[config.mk]
export PLATFORM = ihp-sg13g2
export DESIGN_NAME = button_debounce
export DESIGN_NICKNAME = d
export VERILOG_FILES = /design/src/rtl/button_debounce_pkg.sv /design/src/rtl/button_debounce_channel.sv /design/src/rtl/button_debounce.sv
export SDC_FILE = /design/constraint.sdc
export NUM_CORES = 1
export LEC_CHECK = 0
export BUFFER_PORTS_ARGS = -buffer_cell sg13g2_buf_4
export CAP_MARGIN = 20
export CORE_MARGIN = 25
export CORE_UTILIZATION = 53
export DETAILED_ROUTE_END_ITERATION = 10
export PLACE_DENSITY = 0.83
export SETUP_SLACK_MARGIN = 0.15
export SYNTH_ARGS = -nofsm -noshare
export SYNTH_HDL_FRONTEND = slang
export SYNTH_SLANG_ARGS = --single-unit
[constraint.sdc]
create_clock -name clk -period 1.01 [get_ports clk]
set_clock_uncertainty 0.1 [all_clocks]
set_input_delay 0.303 -clock clk [delete_from_list [all_inputs] [get_ports clk]]
set_output_delay 0.303 -clock clk [all_outputs]
set_load 0.02 [all_outputs]
[src/rtl/button_debounce_pkg.sv]
// Shared constants and channel output payload for the push-button debouncer.
package button_pkg;

    localparam int unsigned CNT_W           = 8;
    localparam int unsigned N_CH_MIN        = 1;
    localparam int unsigned STABLE_MIN      = 1;
    localparam int unsigned STABLE_MAX      = 255;
    localparam int unsigned HOLD_MAX        = 255;
    localparam int unsigned ACTIVE_LOW_MAX  = 1;
    localparam int unsigned GAME_STABLE_CNT = 10;
    localparam int unsigned GAME_HOLD_CNT   = 20;

    typedef logic [CNT_W-1:0] cnt_t;

    typedef struct packed {
        logic level;
        logic press;
        logic rel;
        logic long_press;
    } ch_out_t;

endpackage

[src/rtl/button_debounce_channel.sv]
// One debounce channel: 2-flop synchroniser, stability counter, debounced level,
// hold counter and registered press/release/long-press pulses.
module debounce_channel
    import button_pkg::*;
#(
    parameter int unsigned STABLE_CNT = GAME_STABLE_CNT,
    parameter int unsigned HOLD_CNT   = GAME_HOLD_CNT
) (
    input  logic    clk,
    input  logic    clr,
    input  logic    tick,
    input  logic    pin,
    output ch_out_t ch_o
);

    localparam cnt_t STABLE_LAST = cnt_t'(STABLE_CNT - 1);
    localparam cnt_t HOLD_LIM    = cnt_t'(HOLD_CNT);
    localparam logic HOLD_EN     = (HOLD_CNT != 0);

    logic sync1_q, sync1_d;
    logic sync2_q, sync2_d;
    cnt_t cnt_q, cnt_d;
    logic level_q, level_d;
    logic press_q, press_d;
    logic rel_q, rel_d;
    cnt_t hcnt_q, hcnt_d;
    logic lp_done_q, lp_done_d;
    logic long_q, long_d;

    always_comb begin
        sync1_d   = pin;
        sync2_d   = sync1_q;
        cnt_d     = cnt_q;
        level_d   = level_q;
        press_d   = 1'b0;
        rel_d     = 1'b0;
        hcnt_d    = hcnt_q;
        lp_done_d = lp_done_q;
        long_d    = 1'b0;

        // Level only flips after STABLE_CNT consecutive differing ticks
        if (tick) begin
            if (sync2_q == level_q) begin
                cnt_d = '0;
            end else if (cnt_q == STABLE_LAST) begin
                cnt_d   = '0;
                level_d = ~level_q;
                press_d = ~level_q;
                rel_d   = level_q;
            end else begin
                cnt_d = cnt_q + cnt_t'(1);
            end
        end

        // lp_done keeps the saturated hold counter from re-firing long_press
        if (!level_q) begin
            hcnt_d    = '0;
            lp_done_d = 1'b0;
        end else begin
            if (tick && (hcnt_q < HOLD_LIM)) begin
                hcnt_d = hcnt_q + cnt_t'(1);
            end
            if (HOLD_EN && (hcnt_q == HOLD_LIM) && !lp_done_q && !rel_d) begin
                long_d    = 1'b1;
                lp_done_d = 1'b1;
            end
        end
    end

    always_ff @(posedge clk or negedge clr) begin
        if (!clr) begin
            sync1_q   <= 1'b0;
            sync2_q   <= 1'b0;
            cnt_q     <= '0;
            level_q   <= 1'b0;
            press_q   <= 1'b0;
            rel_q     <= 1'b0;
            hcnt_q    <= '0;
            lp_done_q <= 1'b0;
            long_q    <= 1'b0;
        end else begin
            sync1_q   <= sync1_d;
            sync2_q   <= sync2_d;
            cnt_q     <= cnt_d;
            level_q   <= level_d;
            press_q   <= press_d;
            rel_q     <= rel_d;
            hcnt_q    <= hcnt_d;
            lp_done_q <= lp_done_d;
            long_q    <= long_d;
        end
    end

    assign ch_o = '{level: level_q, press: press_q, rel: rel_q, long_press: long_q};

endmodule

[src/rtl/button_debounce.sv]
// N-channel push-button debouncer: polarity correction in front of independent
// per-channel debouncers producing clean level and one-cycle event pulses.
module button_debounce
    import button_pkg::*;
#(
    parameter int unsigned N_CH       = 2,
    parameter int unsigned STABLE_CNT = GAME_STABLE_CNT,
    parameter int unsigned HOLD_CNT   = GAME_HOLD_CNT,
    parameter int unsigned ACTIVE_LOW = 0
) (
    input  logic            clk,
    input  logic            clr,
    input  logic            tick,
    input  logic [N_CH-1:0] button,
    output logic [N_CH-1:0] button_d,
    output logic [N_CH-1:0] press,
    output logic [N_CH-1:0] release_pulse,
    output logic [N_CH-1:0] long_press
);

    if ((N_CH < N_CH_MIN) || (STABLE_CNT < STABLE_MIN) || (STABLE_CNT > STABLE_MAX) ||
        (HOLD_CNT > HOLD_MAX) || (ACTIVE_LOW > ACTIVE_LOW_MAX)) begin : g_bad_param
        $error("button_debounce: parameter out of range");
    end

    localparam logic POL = 1'(ACTIVE_LOW);

    logic [N_CH-1:0] pin_c;
    ch_out_t         ch_out [N_CH];

    // Inverted before the synchroniser so reset state is "not pressed" either way
    assign pin_c = button ^ {N_CH{POL}};

    for (genvar g = 0; g < N_CH; g++) begin : g_ch
        debounce_channel #(
            .STABLE_CNT (STABLE_CNT),
            .HOLD_CNT   (HOLD_CNT)
        ) u_ch (
            .clk  (clk),
            .clr  (clr),
            .tick (tick),
            .pin  (pin_c[g]),
            .ch_o (ch_out[g])
        );

        assign button_d[g]      = ch_out[g].level;
        assign press[g]         = ch_out[g].press;
        assign release_pulse[g] = ch_out[g].rel;
        assign long_press[g]    = ch_out[g].long_press;
    end

endmodule

* Yosys cells after proc, flatten, opt, wreduce, memory -nomap -nowiden
Index checks and enable logic that the tools add are counted.
Cells by class: bitwise logic cells 4, reductions and logical operators 12, equal/unequal tests 10, order comparisons 2, muxes and demuxes 28, $add $sub $neg 4
Operators by type and width (count):
- $mux 8 | 8
- $add 8x1->8 const B | 4
- $mux 1 | 20
- $eq 8x4->1 const B | 2
- $eq 8x5->1 const B | 2
- $lt 8x5->1 const B | 2
- $ne 2x2->1 const B | 4
- $logic_and 1x1->1 | 6
- $reduce_and 3->1 | 2
- $logic_not 1->1 | 4
- $not 1->1 | 4
- $eq 1x1->1 | 2
Word-level totals: output and inout bits 8, logic and storage cells 78, bits in registers 46, bits of input ports 5

* Logic depth before layout (Yosys ltp)
Gate-level depths: netlist of the first run.
depth in word-level cells 8, depth in mapped cells 5, gate-level depth less buffers 4

* Modules after synthesis
A second synthesis of the first run with hierarchy kept.
Unflattened totals: cell total of the unflattened synthesis 212, area, all modules 3911.7 um^2
By module, submodules not included:
- debounce_channel | times used 2, cells each 106, sequential area each 1126.7 um^2, area each 1955.8 um^2

* Worst setup path after synthesis of the first run
Ideal clock, no wire load.
path kind input port to flip-flop, from input tick, to register g_ch[0].u_ch.cnt_q[7], setup slack -78 ps, required time 788 ps, path buffers 1, library setup time 122 ps, data arrival time 866 ps, stages 5, path through buf_8 and4_1 nand4_1 xor2_1 nor2_1
RTL lines:
- start, declared | line button_debounce.sv:13 | input logic tick,
- end signal, assigned | line button_debounce_channel.sv:84 | cnt_q <= cnt_d;
- end, declared | line button_debounce_channel.sv:22 | cnt_t cnt_q, cnt_d;

* Worst setup path in the final report of the first run
from register g_ch[0].u_ch.hcnt_q[6], to register g_ch[0].u_ch.hcnt_q[1]
Between the ends: cells in the longest elaborated chain, start to end 3
Ends and longest elaborated chain:
- start, declared | line button_debounce_channel.sv:26 | cnt_t hcnt_q, hcnt_d;
- start signal, assigned | line button_debounce_channel.sv:88 | hcnt_q <= hcnt_d;
- $lt 8x5->1 | line button_debounce_channel.sv:60 | if (tick && (hcnt_q < HOLD_LIM)) begin
- $logic_and 1x1->1 | line button_debounce_channel.sv:60
- $ne 2x2->1 (no line)
Every way passes these cells. A chain may end at the register's enable or synchronous reset.

==> results of run 1 <==
## report_power, final
group,internal [mW],switching [mW],total [mW]
Clock,0.333,0.377,0.710
Sequential,2.61,0.0625,2.67
Combinational,0.335,0.274,0.609
## how the worst min path moves through the flow
stage                          from              endpoint  slack (ps)
4_1_cts                   button[0]  g_ch[0].u_ch.sync1_q          50
3_3_place_gp   g_ch[1].u_ch.sync1_q  g_ch[1].u_ch.sync2_q          80
3_5_place_dp   g_ch[1].u_ch.sync1_q  g_ch[1].u_ch.sync2_q          90
2_1_floorplan  g_ch[0].u_ch.sync1_q  g_ch[0].u_ch.sync2_q          80
5_1_grt                   button[0]  g_ch[0].u_ch.sync1_q          40
6_report                  button[0]  g_ch[0].u_ch.sync1_q          60
## placed cells by master (no fill, tap or decap), drive strengths merged
| cell | synthesis | final |
|---|---|---|
| buf | 14 | 85 |
| dfrbpq | 46 | 46 |
| nor2 | 23 | 23 |
| and2 | 17 | 17 |
| xor2 | 12 | 12 |
| nand3 | 11 | 11 |
| nand2 | 11 | 11 |
| xnor2 | 9 | 9 |
| nor3 | 9 | 9 |
| o21ai | 8 | 8 |
| nand4 | 7 | 7 |
| inv | 5 | 7 |
| a21oi | 5 | 5 |
| and4 | 4 | 4 |
| nor4 | 3 | 3 |
| nor2b | 3 | 3 |
| and3 | 3 | 3 |
| nand2b | 2 | 2 |
| or2 | 2 | 2 |
| mux2 | 2 | 2 |
| or3 | 1 | 1 |
| a22oi | 1 | 1 |
## kinds of logic after synthesis
logic type | after synthesis
AOI/OAI and AO/OA | 14
xor gates and xnor gates | 21
buffers and inverters | 19
DFF | 46
muxes | 2
and+or+nand+nor | 96
## cells in the mapped netlist, drive strengths merged
| master | instances | area, um^2 |
|---|---|---|
| or3 | 1 | 12.70 |
| a22oi | 1 | 10.85 |
| xnor2 | 9 | 130.6 |
| inv | 5 | 27.22 |
| xor2 | 12 | 174.2 |
| nor3 | 9 | 88.91 |
| or2 | 2 | 18.14 |
| nand3 | 11 | 99.79 |
| and3 | 3 | 38.10 |
| buf | 14 | 121.6 |
| o21ai | 8 | 72.58 |
| nand4 | 7 | 76.20 |
| mux2 | 2 | 36.29 |
| nand2b | 2 | 18.14 |
| nand2 | 11 | 79.83 |
| nor4 | 3 | 43.55 |
| nor2b | 3 | 27.22 |
| and4 | 4 | 58.06 |
| and2 | 17 | 154.2 |
| a21oi | 5 | 45.36 |
| nor2 | 23 | 166.9 |
| dfrbpq | 46 | 2253 |
## registers in the layout, indices dropped and copies added, names as in the netlist
signal               flops
g_ch.u_ch.lp_done_q      2
g_ch.u_ch.cnt_q         16
g_ch.u_ch.hcnt_q        16
g_ch.u_ch.rel_q          2
g_ch.u_ch.sync2_q        2
g_ch.u_ch.sync1_q        2
g_ch.u_ch.level_q        2
g_ch.u_ch.press_q        2
g_ch.u_ch.long_q         2
## metrics by stage
stage	hold WS, ps	cell area [um^2]
CTS	50.62	4648
detailed placement	86.06	4121
global route	35.15	4837
global placement	84.42	4121
finish	61.65	4837
floorplan	83.58	3808
## per-layer routing
metal | share of wire | vias up | routed length (um) | GRT usage
Metal5 | 0 | - | 0 | 0
Metal4 | 0.024 | 0 | 156 | 0
Metal3 | 0.39 | 40 | 2514 | 0.07151
Metal2 | 0.59 | 728 | 3803 | 0.1257
Metal1 | - | 839 | - | -
## what timing repair did
item                                    4_1_cts  5_1_grt
pin swaps                                    39       21
setup buffers                                19        8
endpoints found under the setup margin       43       44
resized for setup                            52       31
## final cells by class
type | instances | area (um^2)
flip-flops and latches | 46 | 2293
fillers | 294 | 1793
multi-input cells | 133 | 1499
repair buffers | 76 | 874.5
clock buffers | 9 | 130.6
inverters | 5 | 29.03
clock inverters | 2 | 10.89
==> results.sh, run 1 <==
export IMPL_status="finished, violations left"
export IMPL_violations="negative setup slack"
export IMPL_antenna_cells=0
export IMPL_cts_path_max_buffers=2
export IMPL_vias_per_cell=5.930
export IMPL_worst_pin_slew_ps=209.9
export IMPL_crit_cells=4
export IMPL_seq_area_frac_synth=0.6003
export IMPL_period_minus_slack_ps=1022
export IMPL_synth_compound_area_share=0.03431
export IMPL_grt_pass1_vias=1562
export IMPL_post_route_period_util=1.012
export IMPL_worstPathRequired_ps=1020
export IMPL_gp_congestion=0.4870
export IMPL_preCtsSetupSlack_ps=-122.5
export IMPL_reg2reg_from="g_ch[0].u_ch.hcnt_q[6]"
export IMPL_cp_top_family="simple AND/OR/NAND/NOR gates"
export IMPL_nNetsFinal=276
export IMPL_total_power_mw=3.992
export IMPL_syn_mean_instance_area_um2=18.96
export IMPL_fin_setup_tns_ps=-12.39
export IMPL_num_rows=21
export IMPL_holdCritPathClass="in -> reg"
export IMPL_n_tap_cell=0
export IMPL_leakagePower_nw=147.9
export IMPL_setup_worst_path_class="reg -> reg"
export IMPL_hold_depth=1
export IMPL_cp_end_kind="flop"
export IMPL_max_cap_violations=0
export IMPL_cts_tree="done"
export IMPL_synth_warnings=1
export IMPL_core_area_mm2=0.006630
export IMPL_dp_final_hpwl_mm=4.008
export IMPL_io_pins=13
export IMPL_drv_fanout=0
export IMPL_rsz0062_at_grt="yes"
export IMPL_io_buffers=12
export IMPL_relSlewSlack=0.9163
export IMPL_layout_setup_ws_ps=-12.39
export IMPL_synth_xor_area_frac=0.08120
export IMPL_dieArea_mm2=0.01800
export IMPL_fmaxAchievable_ghz=0.9781
export IMPL_grt_pass1_wl_mm=9.676
export IMPL_final_layout_size_suffix_gt1_frac=0.3875
export IMPL_slew_viol_final=0
export IMPL_setup_violations=1
export IMPL_path_cells="nor3_2 -> nand4_1 -> xnor2_1 -> and2_1"
export IMPL_grt_usage=0.04775
export IMPL_final_cells=271
export IMPL_cts_clk_slew_worst_paths_ps=50
export IMPL_post_route_drc_count=0
export IMPL_final_hold_viol_count=0
export IMPL_antenna_found_initial=0
export IMPL_vias=1607
export IMPL_crit_end="g_ch[0].u_ch.hcnt_q[1]"
export IMPL_ir_drop_v=0.008592
export IMPL_die_width_um=134.2
export IMPL_power_density_mw_per_mm2=825.2
export IMPL_startpoint="g_ch[0].u_ch.hcnt_q[6]"
export IMPL_synthSimpleGateAreaFrac=0.2349
export IMPL_firstDrtPassIters=4
export IMPL_grt_max_degree=9
export IMPL_clk_latency_ps=230
export IMPL_drt_iter0_drc=139
export IMPL_start_util=0.5662
export IMPL_cts_made_buffers=9
export IMPL_r2r_end="g_ch[0].u_ch.hcnt_q[1]"
export IMPL_postCtsHoldBufs=0
export IMPL_synthCells=198
export IMPL_syn_area_mm2=0.003754
export IMPL_totalWireLength_mm=6.475
export IMPL_ys_ff_latch=46
export IMPL_synth_cell_type_count=26
export IMPL_final_core_util=0.7296
export IMPL_cp_slowest_stage_delay_ps=200
export IMPL_muxShareOfSynthArea=0.009667
export IMPL_place_inst=233
export IMPL_ff2ff_setup_slack_ps=-10
export IMPL_root_buffer="buf_4"
export IMPL_crit_arrival_ps=1030
export IMPL_grt_overflow=0
export IMPL_wl_per_cell_um=23.89
export IMPL_dieHeight_um=134.2
export IMPL_ff2ff_path_depth=4
export IMPL_synth_fp_nets=203
export IMPL_cp_slowest_cell="nor3_2"
export IMPL_cp_start_kind="flop"
export IMPL_h_tree_depth=3
export IMPL_syn2layout_area_growth_pct=28.85
export IMPL_crit_fanout=6
export IMPL_drtAntennaViolNets=0
export IMPL_cts_sinks=46
export IMPL_synth_comb_area_leader="simple AND/OR/NAND/NOR gates"
export IMPL_path_buf_inv=0
(Power assumes the default switching activity.)
==> run 2: changes to the inputs <==
--- a/config.mk
+++ b/config.mk
@@ -5,10 +5,12 @@
 export SDC_FILE = /design/constraint.sdc
 export NUM_CORES = 1
 export LEC_CHECK = 0
+export ABC_AREA = 1
 export BUFFER_PORTS_ARGS = -buffer_cell sg13g2_buf_4
 export CAP_MARGIN = 20
 export CORE_MARGIN = 25
 export CORE_UTILIZATION = 53
+export CTS_CLUSTER_SIZE = 7
 export DETAILED_ROUTE_END_ITERATION = 10
 export PLACE_DENSITY = 0.83
 export SETUP_SLACK_MARGIN = 0.15
==> run 2 against run 1 <==
Against the previous run: the flow still finishes with violations (negative setup slack); fmax decreased by 1.9%; utilization up 2.6 points; first-iteration DRC count shrank 4.3%; combinational power increased by 10%; critical path type unchanged; largest power group unchanged.
==> results.sh, run 2 <==
export IMPL_status="finished, violations left"
export IMPL_violations="negative setup slack"
export IMPL_cts_made_buffers=9
export IMPL_r2r_end="g_ch[1].u_ch.cnt_q[5]"
export IMPL_swShare=0.2018
export IMPL_vias=1800
export IMPL_crit_fanout=3
export IMPL_ff2ff_path_depth=7
export IMPL_yosys_top_cells_count="dfrbpq_1, inv_1, nand2_1, nor2_1, nor3_1"
export IMPL_leakagePower_nw=147.6
export IMPL_nFillCells=234
export IMPL_worst_pin_slew_ps=145.0
export IMPL_mostFrequentLayoutCell="buf_1"
export IMPL_dr_wl_metal4_um=491
export IMPL_internal_power_mw=3.274
export IMPL_setup_violations=7
export IMPL_startpoint="g_ch[1].u_ch.cnt_q[0]"
export IMPL_root_buffer="buf_4"
export IMPL_dp_final_hpwl_mm=4.171
export IMPL_seq_area_frac_synth=0.6012
export IMPL_setup_worst_path_class="reg -> reg"
export IMPL_drv_fanout=0
export IMPL_layout_common_cells="buf_1, dfrbpq_1, inv_1"
export IMPL_comb_power_share=0.164
export IMPL_hold_start="button[0]"
export IMPL_dr_wl_metal3_mm=2.599
export IMPL_wl_per_cell_um=23.77
export IMPL_wirelength_metal2_mm=4.372
export IMPL_grt_pass1_wl_mm=10.64
export IMPL_vias_per_cell=5.732
export IMPL_synth_top_cell_area_share=0.6012
export IMPL_cts_sinks=46
export IMPL_antenna_found_initial=0
export IMPL_post_route_period_util=1.032
export IMPL_io_pins=13
export IMPL_fmaxAchievable_ghz=0.9593
export IMPL_n_tap_cell=0
export IMPL_worstPathRequired_ps=1030
export IMPL_p_clk_frac=0.181
export IMPL_num_rows=21
export IMPL_rsz0062_at_grt="yes"
export IMPL_cts_clk_slew_worst_paths_ps=50
export IMPL_p_sw_uw=827.7
export IMPL_syn2layout_area_growth_pct=33.64
export IMPL_drt_iter0_drc=133
export IMPL_firstDrtPassIters=4
export IMPL_max_cap_violations=0
export IMPL_syn_mean_instance_area_um2=16.37
export IMPL_crit_end="g_ch[1].u_ch.cnt_q[5]"
export IMPL_slew_viol_final=0
export IMPL_drtAntennaViolNets=0
export IMPL_final_layout_size_suffix_gt1_frac=0.4363
export IMPL_netlist_top_cells_area="dfrbpq_1, nand2_1, nor2_1"
export IMPL_total_power_mw=4.102
export IMPL_period_minus_slack_ps=1042
export IMPL_gp_congestion=0.4905
export IMPL_dieHeight_um=134.1
export IMPL_ir_drop_v=0.01482
export IMPL_cts_tree="done"
export IMPL_postCtsHoldBufs=0
export IMPL_die_width_um=134.1
export IMPL_synth_fp_nets=234
export IMPL_synthCells=229
export IMPL_yosysTopAreaCell="dfrbpq_1"
export IMPL_cp_start_kind="flop"
export IMPL_dieArea_mm2=0.01798
export IMPL_layout_setup_ws_ps=-32.43
export IMPL_power_density_mw_per_mm2=818.8
export IMPL_preCtsSetupSlack_ps=-212.3
export IMPL_nNetsFinal=319
export IMPL_clk_latency_ps=240
export IMPL_io_buffers=12
export IMPL_synth_warnings=1
export IMPL_post_route_drc_count=0
export IMPL_antenna_cells=0
export IMPL_start_util=0.5654
export IMPL_synth_cell_type_count=24
export IMPL_reg_largest_list="g_ch.u_ch.cnt_q: 16 flops, g_ch.u_ch.hcnt_q: 16 flops"
export IMPL_cts_path_max_buffers=2
export IMPL_ys_ff_latch=46
export IMPL_final_core_util=0.7556
export IMPL_core_area_mm2=0.006630
export IMPL_grt_overflow=0
export IMPL_synth_main_ff_cell="dfrbpq_1"
export IMPL_h_tree_depth=3
export IMPL_seq_power_share=0.655
export IMPL_yosys_cell_count_top_type="dfrbpq_1"
export IMPL_cp_end_kind="flop"
export IMPL_totalWireLength_mm=7.463
export IMPL_grt_pass1_vias=1760
export IMPL_crit_arrival_ps=1060
export IMPL_syn_area_mm2=0.003749
export IMPL_holdCritPathClass="in -> reg"
export IMPL_relSlewSlack=0.9422
export IMPL_reg2reg_from="g_ch[1].u_ch.cnt_q[0]"
export IMPL_grt_usage=0.05321
export IMPL_grt_max_degree=9
export IMPL_ff2ff_setup_slack_ps=-30
export IMPL_final_hold_viol_count=0
run 2: cell types whose count changed after synthesis, sizes merged, moves of 4 or more:
cell / previous run / this run
and2: 17 / 1
and4: 4 / 0
buf: 14 / 10
inv: 5 / 34
nand2: 11 / 37
nand2b: 2 / 8
nand4: 7 / 1
nor2: 23 / 30
nor2b: 3 / 11
nor3: 9 / 23
o21ai: 8 / 3
xnor2: 9 / 2
xor2: 12 / 0
run 2: cell type report:
cell class	instances	area, um^2	area share
clock buffers	9	130.6	0.02608
multi-input cells	139	1491	0.2977
flip-flops and latches	46	2284	0.4560
repair buffers	84	885.4	0.1767
inverters	34	206.8	0.04129
clock inverters	2	10.89	0.002173
run 2: through the flow:
step           cell area (um^2)  hold WS [ps]  TNS [ps]  instances
2_1_floorplan              3767         83.58    -566.6        229
3_3_place_gp               4193         85.06     -2925        275
3_5_place_dp               4193         86.49     -4041        275
4_1_cts                    4788         51.06         0        305
5_1_grt                    5010         31.71     -1143        314
6_report                   5010         53.21    -116.7        314
run 2: worst min path at each step:
stage	end	slack [ps]	cells after the start
final	g_ch[0].u_ch.sync1_q	50	1
after global placement	g_ch[1].u_ch.sync2_q	90	0
after floorplan	g_ch[0].u_ch.sync2_q	80	0
after global routing	g_ch[0].u_ch.sync1_q	30	1
after detailed placement	g_ch[1].u_ch.sync2_q	90	0
after CTS	g_ch[0].u_ch.sync1_q	50	1
run 2: repair_timing:
item | 4_1_cts | 5_1_grt
gates resized for setup | 72 | 36
hold endpoints to repair | 0 | 0
setup endpoints to repair | 42 | 44
pin swaps | 15 | 19
setup buffers | 19 | 9
run 2: power groups by stage:
stage	sequential, mW	combinational (mW)	clock, mW
floorplan	2.69	0.243	0
global placement	2.68	0.414	0
detailed placement	2.69	0.421	0
CTS	2.68	0.571	0.731
global route	2.69	0.730	0.812
finish	2.69	0.672	0.744
run 2: kinds of logic after synthesis:
| group | Yosys count | synth area share |
|---|---|---|
| buffers and inverters | 44 | 0.07938 |
| and+or+nand+nor | 127 | 0.2865 |
| xor gates and xnor gates | 2 | 0.007744 |
| DFF | 46 | 0.6012 |
| AOI/OAI and AO/OA | 10 | 0.02517 |
run 2: critical path: stages, from the launching register on:
cell and delay (ps):
dfrbpq_2 200, nand2_2 50, nor3_2 110, nand3_1 150, nor2b_2 110, buf_2 110, buf_2 80, nor3_2 30
run 2: per-layer routing:
layer	up-vias	part of all wire	GRT usage
Metal1	921	-	-
Metal2	817	0.59	0.1549
Metal3	62	0.35	0.06774
Metal4	0	0.066	0.0007730
Metal5	-	0	0
==> run 3: changes to the inputs <==
--- a/config.mk
+++ b/config.mk
@@ -13,6 +13,7 @@
 export CTS_CLUSTER_SIZE = 7
 export DETAILED_ROUTE_END_ITERATION = 10
 export PLACE_DENSITY = 0.83
+export RECOVER_POWER = 100
 export SETUP_SLACK_MARGIN = 0.15
 export SYNTH_ARGS = -nofsm -noshare
 export SYNTH_HDL_FRONTEND = slang
==> run 3 against run 2 <==
Against the previous run: the flow still finishes with violations (negative setup slack); combinational power shrank 4.8%; critical path depth shrank 5; fmax shrank 0.36%; hold slack gained 44 ps; wire length is essentially flat; die area is the same; utilization shrank 0.90 points; critical path type is now reg -> out.
==> results.sh, run 3 (synthesis results as in run 2) <==
export IMPL_cts_clk_slew_worst_paths_ps=40
export IMPL_seqCellArea_mm2=0.002284
export IMPL_clk_latency_ps=230
export IMPL_antenna_found_initial=0
export IMPL_cts_sinks=46
export IMPL_syn2layout_area_growth_pct=32.04
export IMPL_wl_per_cell_um=23.79
export IMPL_power_density_mw_per_mm2=819.8
export IMPL_hold_depth=0
export IMPL_h_tree_depth=3
export IMPL_drt_iter0_drc=123
export IMPL_hold_start="g_ch[1].u_ch.sync1_q"
export IMPL_violations="negative setup slack"
export IMPL_drv_fanout=0
export IMPL_reg2reg_from="g_ch[1].u_ch.cnt_q[0]"
export IMPL_final_hold_viol_count=0
export IMPL_internal_power_mw=3.242
export IMPL_post_route_drc_count=0
export IMPL_layout_common_cells="buf_1, dfrbpq_1, inv_1"
export IMPL_dieArea_mm2=0.01798
export IMPL_cts_tree="done"
export IMPL_cts_path_max_buffers=2
export IMPL_drtAntennaViolNets=0
export IMPL_die_width_um=134.1
export IMPL_relSlewSlack=0.9103
export IMPL_cp_start_kind="flop"
export IMPL_root_buffer="buf_4"
export IMPL_status="finished, violations left"
export IMPL_fin_area_mm2=0.004950
export IMPL_rsz0062_at_grt="yes"
export IMPL_ff2ff_path_depth=7
export IMPL_grt_pass1_vias=1760
export IMPL_worst_pin_slew_ps=225.0
export IMPL_swShare=0.2011
export IMPL_dieHeight_um=134.1
export IMPL_place_area_mm2=0.004193
export IMPL_start_util=0.5654
export IMPL_post_route_period_util=1.036
export IMPL_r2r_end="g_ch[1].u_ch.cnt_q[5]"
export IMPL_ff2ff_setup_slack_ps=-30
export IMPL_nFillCells=243
export IMPL_p_sw_uw=816.0
export IMPL_gp_congestion=0.4905
export IMPL_leakagePower_nw=147.9
export IMPL_final_layout_size_suffix_gt1_frac=0.4108
export IMPL_mostFrequentLayoutCell="buf_1"
export IMPL_grt_usage=0.05321
export IMPL_multiInputGateArea_mm2=0.001491
export IMPL_fmaxAchievable_ghz=0.9559
export IMPL_firstDrtPassIters=4
export IMPL_worstPathRequired_ps=610
export IMPL_cp_end_kind="primary output"
export IMPL_n_tap_cell=0
export IMPL_grt_pass1_wl_mm=10.64
export IMPL_p_clk_frac=0.181
export IMPL_crit_arrival_ps=640
export IMPL_holdCritPathClass="reg -> reg"
export IMPL_num_rows=21
export IMPL_max_cap_violations=0
export IMPL_ir_drop_v=0.01470
export IMPL_nNetsFinal=319
export IMPL_grt_max_degree=9
export IMPL_core_area_mm2=0.006630
export IMPL_seq_power_share=0.661
export IMPL_vias=1774
export IMPL_slew_viol_final=0
export IMPL_cts_made_buffers=9
export IMPL_totalWireLength_mm=7.469
export IMPL_reg_largest_list="g_ch.u_ch.cnt_q: 16 flops, g_ch.u_ch.hcnt_q: 16 flops"
export IMPL_period_minus_slack_ps=1046
export IMPL_preCtsSetupSlack_ps=-212.3
export IMPL_vias_per_cell=5.650
export IMPL_crit_fanout=4
export IMPL_io_pins=13
export IMPL_setup_violations=9
export IMPL_dp_final_hpwl_mm=4.171
export IMPL_antenna_cells=0
export IMPL_layout_setup_ws_ps=-36.17
export IMPL_grt_overflow=0
export IMPL_holdPathEnd="g_ch[1].u_ch.sync2_q"
export IMPL_setup_worst_path_class="reg -> out"
export IMPL_io_buffers=12
export IMPL_comb_power_share=0.158
run 3: cell count changes in the layout (fill, tap and decap cells not counted):
| cell | before | now |
|---|---|---|
| dlygate4sd2_1 | 0 | 2 |
| buf_4 | 14 | 11 |
| buf_2 | 15 | 13 |
| buf_1 | 51 | 57 |
| buf_8 | 13 | 10 |
run 3: routing by layer:
| metal | global-route usage | wire, um | vias up |
|---|---|---|---|
| Metal5 | 0 | 0 | - |
| Metal4 | 0.0007730 | 388 | 0 |
| Metal2 | 0.1549 | 4482 | 804 |
| Metal3 | 0.06774 | 2598 | 53 |
| Metal1 | - | - | 917 |
run 3: per-stage QoR:
stage | power [mW] | setup TNS, ps | std cells | hold WS [ps] | utilization
5_1_grt | 4.196 | -1236 | 314 | 99.84 | 0.7466
4_1_cts | 3.978 | 0 | 305 | 51.06 | 0.7222
6_report | 4.058 | -191.6 | 314 | 97.03 | 0.7466
3_5_place_dp | 3.111 | -4041 | 275 | 86.49 | 0.6325
2_1_floorplan | 2.931 | -566.6 | 229 | 83.58 | -
3_3_place_gp | 3.096 | -2925 | 275 | 85.06 | 0.6325
run 3: final cells by class:
class                      instances  area share
inverter                          34     0.04179
timing repair buffer              84      0.1668
sequential                        46      0.4615
multi-input combinational        139      0.3013
clock buffer                       9     0.02639
clock inverter                     2    0.002199
run 3: power by group through the flow:
stage | Combinational (mW) | Clock (mW) | Sequential [mW]
detailed placement | 0.421 | 0 | 2.69
global route | 0.697 | 0.812 | 2.69
CTS | 0.571 | 0.731 | 2.68
finish | 0.640 | 0.735 | 2.68
global placement | 0.414 | 0 | 2.68
floorplan | 0.243 | 0 | 2.69
run 3: how the worst max path moves through the flow:
stage               slack [ps]                     end              startpoint
detailed placement        -210  g_ch[1].u_ch.hcnt_q[4]                    tick
CTS                         20             button_d[1]    g_ch[1].u_ch.level_q
finish                     -40             button_d[1]    g_ch[1].u_ch.level_q
global route              -110  g_ch[1].u_ch.hcnt_q[1]  g_ch[1].u_ch.hcnt_q[2]
floorplan                 -130   g_ch[1].u_ch.cnt_q[7]                    tick
global placement          -170  g_ch[1].u_ch.hcnt_q[4]                    tick
run 3: what timing repair did:
item / CTS / global route
pin swaps: 15 / 19
endpoints found under the setup margin: 42 / 44
setup buffers: 19 / 9
gates cloned: 0 / 0
hold buffers: 0 / 0
resized for setup: 72 / 36
run 3: worst max-delay path, stage by stage (launching register included):
cell,delay [ps]
dfrbpq_2,200
buf_1,110
buf_8,100
